$ cat config.mk
export PLATFORM = asap7
export DESIGN_NAME = intfdmx8
export DESIGN_NICKNAME = d
export VERILOG_FILES = /design/src/rtl/intfdmx8.sv
export SDC_FILE = /design/constraint.sdc
export NUM_CORES = 1
export LEC_CHECK = 0
export BUFFER_PORTS_ARGS = -buffer_cell BUFx2_ASAP7_75t_R
export CAP_MARGIN = 20
export CORE_UTILIZATION = 55
export CORNER = WC
export CTS_BUF_LIST = BUFx8_ASAP7_75t_R
export DETAILED_ROUTE_END_ITERATION = 8
export PLACE_DENSITY = 0.76
export SKIP_LAST_GASP = 1
export SLEW_MARGIN = 10
export SYNTH_ARGS = -nofsm -noshare
export SYNTH_HDL_FRONTEND = slang
export SYNTH_SLANG_ARGS = --single-unit
$ cat constraint.sdc
# times in ps, capacitances in fF
create_clock -name synclk -period 664 [get_ports synclk]
set_input_delay 0 -clock synclk [delete_from_list [all_inputs] [get_ports synclk]]
set_output_delay 0 -clock synclk [all_outputs]
set_load 5 [all_outputs]
$ cat src/rtl/intfdmx8.sv
// intfdmx8: serial-to-parallel frame demultiplexer.
// Recovers a MUX-slot parallel word from a time-division serial stream that
// is framed by isyn. Each slot lasts MAXTS synclk cycles and is sampled at
// offset SMPTS. The block also tracks frame alignment (olock), flags aborted
// frames (oerr) and drops lock if frame starts stop arriving.
//
// Handshake: ovld is a one-cycle, registered qualifier for odat. No ready
// path exists. odat changes only in the cycle where ovld is high and holds
// its value at all other times.
module intfdmx8 #(
    parameter int LINEBIT = 1,
    parameter int MUX     = 4,
    parameter int BITTS   = 3,
    parameter int MAXTS   = 6,
    parameter int SMPTS   = 3,
    parameter int TMOMAX  = 63,
    localparam int DATABIT = LINEBIT * MUX
) (
    input  logic               synclk,
    input  logic               rst,
    input  logic [LINEBIT-1:0] idat,
    input  logic               isyn,
    output logic [DATABIT-1:0] odat,
    output logic               ovld,
    output logic               oerr,
    output logic               olock
);

    localparam int TMOW = $clog2(TMOMAX + 1);
    // Slot index needs to reach MUX (8 max) without wrapping.
    localparam int PHW  = 4;

    typedef enum logic {HUNT = 1'b0, CAPT = 1'b1} state_t;

    state_t             state;
    logic               isyn_d;
    logic               pend;
    logic [BITTS-1:0]   cntts;
    logic [PHW-1:0]     cntph;
    logic [DATABIT-1:0] shadow;
    logic [TMOW-1:0]    tmo;
    logic [1:0]         good;

    logic               fs;
    logic               complete;
    logic               abort;
    logic               active;
    logic               smp;
    logic               last;
    logic               tmo_hit;
    logic [BITTS-1:0]   pos_ts;
    logic [PHW-1:0]     pos_ph;
    logic [BITTS-1:0]   nxt_ts;
    logic [PHW-1:0]     nxt_ph;
    logic [DATABIT-1:0] shadow_nxt;

    // Decode frame start, the slot position of this cycle and the capture events.
    // The counters hold the position of the cycle after the one that loaded them.
    // A frame start forces this cycle to position zero, so the t0 cycle
    // counts as offset 0. This lets SMPTS=0 sample slot 0 on t0 itself.
    always_comb begin
        fs       = isyn & ~isyn_d;
        complete = (state == CAPT) && pend;
        abort    = fs && (state == CAPT) && !pend;
        active   = fs || ((state == CAPT) && !pend);
        pos_ts   = fs ? '0 : cntts;
        pos_ph   = fs ? '0 : cntph;
        if (pos_ts == BITTS'(MAXTS - 1)) begin
            nxt_ts = '0;
            nxt_ph = pos_ph + PHW'(1);
        end else begin
            nxt_ts = pos_ts + BITTS'(1);
            nxt_ph = pos_ph;
        end
        smp     = active && (pos_ts == BITTS'(SMPTS)) && (pos_ph < PHW'(MUX));
        last    = smp && (pos_ph == PHW'(MUX - 1));
        tmo_hit = !fs && (tmo == TMOW'(TMOMAX - 1));
        shadow_nxt = fs ? '0 : shadow;
        for (int k = 0; k < MUX; k++) begin
            if (smp && (pos_ph == PHW'(k))) begin
                shadow_nxt[DATABIT-1-k*LINEBIT -: LINEBIT] = idat;
            end
        end
    end

    // Capture FSM, slot counters, output word, lock tracking and timeout.
    always_ff @(posedge synclk) begin
        if (rst) begin
            state  <= HUNT;
            isyn_d <= 1'b1;
            pend   <= 1'b0;
            cntts  <= '0;
            cntph  <= '0;
            shadow <= '0;
            tmo    <= '0;
            good   <= '0;
            odat   <= '0;
            ovld   <= 1'b0;
            oerr   <= 1'b0;
            olock  <= 1'b0;
        end else begin
            isyn_d <= isyn;
            ovld   <= 1'b0;
            oerr   <= 1'b0;
            shadow <= shadow_nxt;
            pend   <= last;
            if (active) begin
                cntts <= nxt_ts;
                cntph <= nxt_ph;
            end
            // A frame start always (re)starts capture; completion returns to HUNT.
            if (fs) begin
                state <= CAPT;
            end else if (complete) begin
                state <= HUNT;
            end
            if (complete) begin
                odat <= shadow;
                ovld <= 1'b1;
                if (good != 2'd3) begin
                    good <= good + 2'd1;
                end
                if (good != 2'd0) begin
                    olock <= 1'b1;
                end
            end
            if (abort) begin
                oerr  <= 1'b1;
                olock <= 1'b0;
                good  <= '0;
            end
            if (fs) begin
                tmo <= '0;
            end else if (tmo != TMOW'(TMOMAX)) begin
                tmo <= tmo + TMOW'(1);
            end
            // Silent loss of frame starts: drop lock without flagging an error.
            if (tmo_hit) begin
                olock <= 1'b0;
                good  <= '0;
                state <= HUNT;
                pend  <= 1'b0;
            end
        end
    end

endmodule

-- After elaboration in Yosys (flattened, before gate mapping)
Index checks and enable logic that the tools add are counted.
- bits in registers: 29
- bits in latches: 0
- memory bits (writable): 0
- ROM bits: 0
- input bits: 4
- output and inout port bits: 7
- word-level logic and storage cells: 69
- memories kept: 0
- add/subtract/negate cells: 4
- $mul: 0
- div/mod/pow operators: 0
- $lt $le $gt $ge: 1
- equal/unequal tests: 8
- shift operators: 0
- mux-type cells: 13
- bitwise operators: 2
- reduce and logical (&&, ||, !) cells: 26
- operators by type and width (cell ; count):
    4-bit two-way mux ; 3
    2-bit nonzero test ; 6
    1-bit logical AND ; 11
    4-bit by 2-bit equality test with 1-bit output (second input constant) ; 2
    1-bit two-way mux ; 8
    6-bit by 1-bit adder with 6-bit output (second input constant) ; 1
    6-bit equality test (second input constant) ; 1
    3-bit two-way mux ; 2
    6-bit inequality test (second input constant) ; 1
    4-bit by 1-bit adder with 4-bit output (second input constant) ; 1
    4-bit by 1-bit equality test with 1-bit output (second input constant) ; 1
    4-bit zero test ; 1
    4-bit by 3-bit less-than comparator with 1-bit output (second input constant) ; 1
    2-bit AND reduction ; 2
    2-bit OR reduction ; 2
    3-bit by 1-bit adder with 3-bit output (second input constant) ; 1
    3-bit by 2-bit equality test with 1-bit output (second input constant) ; 1
    3-bit equality test (second input constant) ; 1
    3-bit OR reduction ; 1
    2-bit by 1-bit adder with 2-bit output (second input constant) ; 1
    1-bit zero test ; 2
    2-bit inequality test (second input constant) ; 1
    1-bit AND ; 1
    1-bit logical OR ; 1
    1-bit NOT ; 1

-- Depth between registers and ports, before layout
Gate-level depths: netlist of the first run.
- depth after elaboration: 8
- mapped depth: 5
- gate-level depth less buffers: 4

-- Worst setup path after synthesis of the first run
OpenSTA, ideal clock, no wires.
- path kind: reg2reg
- start point: register tmo[4]
- end point: register olock
- library setup time: 7.9 ps
- data arrival time: 347.5 ps
- required time: 656.1 ps
- slack: 308.6 ps
- stages on the path, launching flop included: 6
- path buffers: 1
- period minus slack after synthesis: 355.4 ps
- cells stage by stage: DFFHQNx1 -> OR4x1 -> OR4x1 -> AND2x4 -> OA211x2 -> BUFx6f
- longest elaborated chain between the ends: 3
- RTL lines (element ; RTL line ; RTL):
    from (decl) ; 41 ; logic [TMOW-1:0] tmo;
    from (signal assigned) ; 135 ; tmo <= tmo + TMOW'(1);
    6-bit equality test ; 77 ; tmo_hit = !fs && (tmo == TMOW'(TMOMAX - 1));
    1-bit logical AND ; 77 ;
    3-bit OR reduction (no line) ; - ;
    to (signal assigned) ; 100 ; olock <= 1'b0;
    to (signal assigned) ; 124 ; olock <= 1'b1;
    to (signal assigned) ; 129 ; olock <= 1'b0;
    to (decl) ; 26 ; output logic olock
Every way passes these cells.
A chain may end at the register's enable or synchronous reset.

-- Final worst setup path of the first run
- start point: register isyn_d
- end point: register cntph[2]
- longest elaborated chain between the ends: 5
- elaborated cells between the ends (all ways): 8
- classes of those cells: 1 x add/sub; 1 x eq/ne; 3 x mux; 2 x bitwise; 1 x reduce/logical
- RTL lines (element ; RTL line ; RTL):
    from (decl) ; 36 ; logic isyn_d;
    from (signal assigned) ; 102 ; isyn_d <= isyn;
    1-bit NOT * ; 62 ; fs = isyn & ~isyn_d;
    1-bit AND * ; 62 ;
    4-bit two-way mux / 3-bit two-way mux (equally long branches) ; 67, 66 ;
    4-bit by 1-bit adder with 4-bit output / 3-bit equality test (equally long branches) ; 70, 68 ;
    4-bit two-way mux ; 68 ; if (pos_ts == BITTS'(MAXTS - 1)) begin
    to (signal assigned) ; 109 ; cntph <= nxt_ph;
    to (decl) ; 39 ; logic [PHW-1:0] cntph;
Mark *: on every way between the ends. The rest lies on a longest branch, timed or not.

==> results.cfg, run 1 <==
[status]
status = complete, no violations

[logic_synthesis]
synth_comb_area_leader = simple AND/OR/NAND/NOR gates
syn_area_um2 = 20.6
syn_inst = 161
synthAdderAreaFrac_pct = 0
ys_seq_area_share_pct = 41.0
syn-num-nets = 165
synth.avg_cell_area_um2 = 0.128
yosysWarnings = 1
yosys.area_share.simple_pct = 33.9
synth_seq_cells = 29
synth-compound-area-share_pct = 15.8
ys_async_sr_fraction_pct = 0
synth_top_flop_cell = DFFHQNx1
synth_xor_area_share_pct = 0.778
synth_cell_types = 26

[die]
fp.dieW_um = 8.12
fp-row-count = 22
dieArea_um2 = 66.0
start_util_pct = 57.4
pin_count = 11
core_area_um2 = 35.9
die_h_um = 8.12

[timing]
setup-tns-final_ps = 0
worst_clock_skew_ps = 2.66
hold_viol = 0
worst_pin_slew_ps = 137
whs_ps = 8.29
slew_viol_final = 0
fmax_mhz = 2870
setup_viol = 0
period_share_pct = 52.4
relSlewSlack_pct = 57.1
rsz0062_at_grt = false
fin_crit_ps = 348

[clocking]
cts_root_buf = BUFx8
cts_setup_buffers = 0
clock_path_buffers = 2
cts_buffers = 5
cts_max_level = 2
clk_latency_ps = 65
path_clk_slew_ps = 19
cts_tree = done
cts.sinks = 29

[critical_path]
critPathLaunchType = flop
worstSetupPathType = reg -> reg
endpoint_kind = flop
required_ps = 709
cp_max_fo = 7
worstPathArrival_ps = 393

[cells_and_area]
nNetsFinal = 176
diodes = 0
fillers = 189
drive_above_1_share_pct = 30.8
design_area_um2 = 23.1
area_growth_syn_to_layout_pct = 12.2

[grt]
grt_pass1_vias = 1304
grt_start_max_net_pins = 12
grt-ovfl-total = 0
grt_pass1_wl_um = 555
grt_usage_pct = 6.63

[routing]
wirelength_um = 315
post_drt_wl_per_cell_um = 1.46
dr.pass1.iters = 4
vias_per_cell = 6.37
drt-initial-drc-count = 39
vias = 1376
drc_errors = 0
ant_nets = 0

[placed_design]
dp_hpwl_um = 232
gp_congestion = 0.466
portBuffers = 10
placed_area_um2 = 21.8

[power_and_ir_drop]
ir_drop_mv = 1.29
p_leak_nw = 288
cellPowerDensity_nw_per_um2 = 3680

[flow_run]
drv_cap = 0

[min_path]
hold_path.class = in -> reg
power by group:
part | internal (W) | switching, W | total (W)
clock network | 0.0000241 | 0.0000138 | 0.0000380
registers | 0.0000417 | 0.000000847 | 0.0000426
logic | 0.00000196 | 0.00000246 | 0.00000461
total | 0.0000678 | 0.0000171 | 0.0000852
cells in the final DEF (no fill, tap or decap), drive strengths merged:
cell	n
OR5	3
AND2	10
AND5	3
AO21	4
OA211	8
OR4	3
OAI21	5
INV	23
OR2	6
XNOR2	1
DFFHQN	29
AND3	8
OR3	11
AND4	8
AOI211	3
AOI21	3
OA21	5
BUF	19
NAND2	12
NOR2	7
NAND3	1
registers in the layout, summed over array words and instances (netlist names), 2 cells and up:
name    count
cntph       4
cntts       3
good        2
odat        4
shadow      4
tmo         6
stage by stage:
step,power (W),setup slack (ps),std cells,util (%)
after floorplan,0.0000476,309,161,-
after global placement,0.0000482,321,206,60.8
after detailed placement,0.0000483,317,206,60.8
after CTS,0.0000855,319,216,64.4
after global routing,0.0000871,310,216,64.4
final,0.0000852,316,216,64.4
cell families after synthesis:
logic type,count (synthesis)
simple gates,72
flops,29
xor+xnor,1
compound gates,28
buf+inv,31
final cells by class:
| class | count | area [um2] | share of cell area [%] |
|---|---|---|---|
| Multi-Input combinational cell | 101 | 10.4 | 44.9 |
| Sequential cell | 29 | 8.46 | 36.5 |
| Tap cell | 44 | 1.28 | 5.55 |
| Clock buffer | 6 | 1.05 | 4.54 |
| Inverter | 22 | 0.962 | 4.16 |
| Timing Repair Buffer | 13 | 0.948 | 4.10 |
| Clock inverter | 1 | 0.0437 | 0.189 |
layer usage:
layer | share of wire [%] | wire (um) | up-vias | global-route usage (%)
M4 | 7.6 | 24 | 11 | 3.06
M6 | 0 | 0 | 0 | 0
M3 | 50 | 159 | 64 | 12.9
M2 | 39 | 123 | 730 | 13.9
M7 | 0 | 0 | - | 0
M1 | - | - | 571 | -
M5 | 2.5 | 8 | 0 | 2.69
worst max-delay path: stages, from the launching register on:
cell      delay [ps]
DFFHQNx1          96
AND2x2            57
OR4x1             76
OR5x1             82
OAI21x1           16
Yosys cell counts (6+ instances only):
cell      instances  area [um2]
NOR2x1            7       0.612
DFFHQNx1         29        8.46
INVx1            22       0.962
BUFx2             7       0.510
OA211x2           8       0.933
AND4x1            6       0.612
AND2x2            9       0.787
NAND2x1          12        1.05
OR2x2             6       0.525
AND3x1            7       0.612
OR3x1            11       0.962
timing repair:
action                                  in CTS  in global routing
hold endpoints to repair                     4                  0
resized for setup                            0                  0
endpoints found under the setup margin       0                  0
hold buffers                                 3                  0
worst paths after layout:
kind	startpoint	end	slack (ps)	depth (start not counted)
setup / recovery	isyn_d	cntph[2]	316	4
hold / removal	isyn	isyn_d	8	3
setup reg to reg	isyn_d	cntph[2]	316	4
hold reg to reg	tmo[0]	tmo[1]	101	1
No activity file was read; power rests on OpenSTA's default activity.
==> run 2: changes to the inputs <==
PLACE_DENSITY = 0.78   (was 0.76)
clock period = 290 ps   (was 664 ps; I/O delays follow)
==> run 2 against run 1 <==
The flow now finishes with violations (setup timing). Fmax rose by 8.4%. Combinational power rose to 3.3 times the previous value. Clock skew fell by 0.26 ps. Final area rose by 13%. Clock-buffer cell count did not move. Worst setup slack got worse by 350 ps. Die area did not move. Highest routed layer unchanged. Flip-flop and latch count did not move.
==> results.cfg, run 2 (synthesis gave the netlist of run 1 again) <==
[status]
status = finished with violations
violations = setup timing

[flow_run]
drv_cap = 0

[routing]
wl_m3_um = 194
dr.pass1.iters = 2
wirelength_um = 370
wl_m4_um = 30
ant_nets = 0
wl_m2_um = 138
drt-initial-drc-count = 28
vias = 1532
vias_per_cell = 6.03
drc_errors = 0
post_drt_wl_per_cell_um = 1.46

[timing]
rsz0062_at_grt = true
relSlewSlack_pct = 75.3
fmax_mhz = 3120
worst_clock_skew_ps = 2.40
hold_viol = 0
setup_viol = 15
slew_viol_final = 0
whs_ps = 9.61
worst_pin_slew_ps = 78.9
setup_ws_ps = -30.9
period_share_pct = 111
fin_crit_ps = 321

[clocking]
cts_max_level = 2
cts.sinks = 29
clk_latency_ps = 65
clock_path_buffers = 2
cts_root_buf = BUFx8
cts_tree = done
path_clk_slew_ps = 19
cts_buffers = 5

[critical_path]
required_ps = 337
critPathSlowestCell = DFFHQNx1
endpoint_kind = flop
critPathLaunchType = flop
cp_max_fo = 7
worstPathArrival_ps = 368
worstSetupPathType = reg -> reg
max_stage_delay_ps = 95
crit_chain = NAND2x1, AND5x2, AND5x1, AO21x1

[placed_design]
placed_area_um2 = 24.4
gp_congestion = 0.481
dp_hpwl_um = 282
portBuffers = 10

[die]
fp-row-count = 22
dieArea_um2 = 66.0
fp.dieW_um = 8.12
die_h_um = 8.12
start_util_pct = 57.4
core_area_um2 = 35.9
pin_count = 11

[cells_and_area]
diodes = 0
fin_util_pct = 72.7
drive_above_1_share_pct = 43.8
mostFrequentLayoutCells = BUFx2, DFFHQNx1, INVx1
area_growth_syn_to_layout_pct = 26.7
top_register = tmo
largest_reg_flops = 6
final_common_cell = BUFx2
nNetsFinal = 214
design_area_um2 = 26.1

[power_and_ir_drop]
ir_drop_mv = 3.16
power_w = 0.000198
cellPowerDensity_nw_per_um2 = 7590
p_leak_nw = 354

[grt]
grt_start_max_net_pins = 10
grt_pass1_wl_um = 628
grt-ovfl-total = 0
grt_usage_pct = 7.42
grt_pass1_vias = 1471

[min_path]
hold_path.class = in -> reg
-- run 2: changes by cell type in the layout (fill, tap and decap cells not counted) --
cell,before,now
NOR2x2,0,1
BUFx3,0,7
AND2x2,9,8
AND2x4,1,2
BUFx2,13,44
NOR2x1,7,6
-- run 2: cell type report --
type / instances / area (um2)
clock buffer: 6 / 1.05
sequential: 29 / 8.46
fill: 162 / 9.80
tap: 44 / 1.28
clock inverter: 1 / 0.0437
timing repair buffer: 51 / 3.82
inverter: 22 / 0.962
multi-input combinational: 101 / 10.5
-- run 2: path summary, 6_finish.rpt --
| check | startpoint | to | slack [ps] | cells after the start |
|---|---|---|---|---|
| setup / recovery | isyn_d | shadow[1] | -31 | 4 |
| hold / removal | rst | isyn_d | 10 | 3 |
| setup reg to reg | isyn_d | shadow[1] | -31 | 4 |
| hold reg to reg | tmo[0] | tmo[1] | 103 | 1 |
-- run 2: report_power, final --
part,internal (W),switching (W)
Clock,0.0000552,0.0000309
Combinational,0.00000756,0.00000758
Sequential,0.0000955,0.00000118
Total,0.000158,0.0000396
-- run 2: repair_timing --
| item | 4_1_cts | 5_1_grt |
|---|---|---|
| hold endpoints to repair | 4 | 0 |
| hold buffers | 3 | 0 |
| pin swaps | 12 | 4 |
| setup endpoints to repair | 12 | 17 |
| resized for setup | 2 | 2 |
| setup buffers | 1 | 3 |
-- run 2: per-stage QoR --
| stage | setup TNS (ps) | setup slack, ps | std cells |
|---|---|---|---|
| finish | -221 | -30.9 | 254 |
| global route | -293 | -33.7 | 254 |
| CTS | -173 | -26.6 | 251 |
| detailed placement | -220 | -30.7 | 240 |
| global placement | -156 | -26.3 | 240 |
| floorplan | -268 | -57.3 | 161 |
-- run 2: critical path, delay by kind of cell, from the launching register on --
| kind | cells | cell delay (ps) |
|---|---|---|
| compound gates | 1 | 25 |
| flops | 1 | 95 |
| simple gates | 3 | 181 |
-- run 2: per-layer routing --
| layer | vias to the layer above | track usage, % | part of all wire, % |
|---|---|---|---|
| M1 | 647 | - | - |
| M2 | 802 | 15.4 | 37 |
| M3 | 76 | 15.2 | 52 |
| M4 | 7 | 2.81 | 8.1 |
| M5 | 0 | 2.75 | 1.9 |
| M6 | 0 | 0 | 0 |
| M7 | - | 0 | 0 |
==> run 3: changes to the inputs <==
PLACE_DENSITY = 0.84   (was 0.78)
==> run 3 against run 2 <==
The flow still finishes with violations (setup timing). Sequential share of layout area down 0.86 points. Flip-flop and latch count unchanged. Clock skew up 0.29 ps. Register-to-register slack about the same. Hold slack better by 0.36 ps. Sequential power about the same. Fmax down 0.18%. Via count up 2.8%. Critical endpoint unchanged. Largest cell class unchanged. Largest power group unchanged.
==> results.cfg, run 3 (synthesis gave the netlist of run 1 again) <==
[timing]
worst_clock_skew_ps = 2.69
setup_ws_ps = -31.5
setup_viol = 14
rsz0062_at_grt = true
worst_pin_slew_ps = 115
period_share_pct = 111
slew_viol_final = 0
hold_viol = 0
fin_crit_ps = 321
fmax_mhz = 3110
relSlewSlack_pct = 64.1

[routing]
wl_m2_um = 141
wl_m4_um = 30
vias_per_cell = 6.10
vias = 1575
wl_m3_um = 231
maxUsedRoutingLayer = M5
ant_nets = 0
drc_errors = 0
drt-initial-drc-count = 22
post_drt_wl_per_cell_um = 1.60
wirelength_um = 412
dr.pass1.iters = 4

[status]
violations = setup timing
status = finished with violations

[placed_design]
dp_slack_ps = -35.9
dp_hpwl_um = 301
placed_area_um2 = 24.5
portBuffers = 10
dp.cells = 241
gp_congestion = 0.483

[power_and_ir_drop]
switching_power_w = 0.0000433
seq_power_share_pct = 49.5
internal_power_w = 0.000152
cellPowerDensity_nw_per_um2 = 7280
p_sw_share_pct = 22.1
power_w = 0.000195
p_leak_nw = 371
clkPwrFrac_pct = 41.7
ir_drop_mv = 2.87
comb_power_share_pct = 8.9

[critical_path]
critPathLaunchType = flop
crit_start = isyn_d
cp.depth = 4
crit_end = shadow[1]
reg2reg_depth = 4
reg2reg_slack_ps = -31
worstPathArrival_ps = 382
crit-reg2reg-capture = shadow[1]
critPathTopFamily = simple AND/OR/NAND/NOR gates
required_ps = 351
endpoint_kind = flop
r2r_start = isyn_d
critPathSlowestCell = DFFHQNx1
max_stage_delay_ps = 100
cp_max_fo = 4
worstSetupPathType = reg -> reg
crit_chain = AND2x4, OR4x1, OR5x1, AO21x1
critPathBufInv = 0

[grt]
grt_pass1_vias = 1563
grt-ovfl-total = 0
grt_usage_pct = 8.11
grt_start_max_net_pins = 10
grt_pass1_wl_um = 676

[cells_and_area]
drive_above_1_share_pct = 46.3
top_register = tmo
fin_util_pct = 74.7
fillers = 157
nNetsFinal = 217
final_common_cell = BUFx2
area_growth_syn_to_layout_pct = 30.2
diodes = 0
mostFrequentLayoutCells = BUFx2, DFFHQNx1, INVx1
largest_reg_flops = 6
design_area_um2 = 26.8
instances_no_fill = 258

[clocking]
cts_buffers = 5
clk_latency_ps = 66
cts_root_buf = BUFx8
clock_path_buffers = 2
cts_tree = done
cts_max_level = 2
cts.sinks = 29
path_clk_slew_ps = 20

[die]
fp.dieW_um = 8.12
dieArea_um2 = 66.0
core_area_um2 = 35.9
pin_count = 11
die_h_um = 8.12
start_util_pct = 57.4
fp-row-count = 22

[min_path]
worst_hold_startpoint = rst
hold_path.class = in -> reg

[flow_run]
drv_cap = 0
## run 3: area by class of cell
type | instances | area, um2 | share of cell area [%]
Clock inverter | 3 | 0.160 | 0.598
Timing Repair Buffer | 54 | 4.29 | 16.0
Inverter | 22 | 0.962 | 3.59
Sequential cell | 29 | 8.46 | 31.5
Clock buffer | 5 | 0.875 | 3.26
Tap cell | 44 | 1.28 | 4.78
Multi-Input combinational cell | 101 | 10.8 | 40.3
## run 3: worst min-delay path by stage
| stage | to | cells after the start |
|---|---|---|
| after floorplan | oerr | 1 |
| after global placement | oerr | 2 |
| after detailed placement | oerr | 2 |
| after CTS | cntph[2] | 4 |
| after global routing | cntph[2] | 4 |
| final | cntph[2] | 4 |
## run 3: routing by layer
layer / global-route usage (%) / vias to the layer above
M1: - / 654
M2: 15.0 / 834
M3: 18.5 / 78
M4: 3.00 / 9
M5: 2.62 / 0
M6: 0 / 0
M7: 0 / -
## run 3: power groups by stage
stage | Clock [W] | Sequential (W) | Combinational, W
2_1_floorplan | 0 | 0.000100 | 0.00000867
3_3_place_gp | 0 | 0.0000996 | 0.0000145
3_5_place_dp | 0 | 0.0000996 | 0.0000149
4_1_cts | 0.0000813 | 0.0000967 | 0.0000167
5_1_grt | 0.0000847 | 0.0000968 | 0.0000179
6_report | 0.0000814 | 0.0000967 | 0.0000173
## run 3: stage by stage
step,TNS (ps),hold WS [ps]
3_3_place_gp,-167,37.2
5_1_grt,-368,10.3
6_report,-226,9.97
3_5_place_dp,-265,39.4
4_1_cts,-222,8.10
2_1_floorplan,-268,-4.65
## run 3: repair_timing
action,CTS,global route
setup buffers,5,1
pin swaps,13,13
endpoints found under the setup margin,13,26
hold endpoints to repair,4,0
hold buffers,3,0
gates resized for setup,8,7
## run 3: worst register-to-register path, stage by stage, from the launching register on
cell and delay [ps]:
DFFHQNx1 100, AND2x4 44, OR4x1 70, OR5x1 68, AO21x1 35
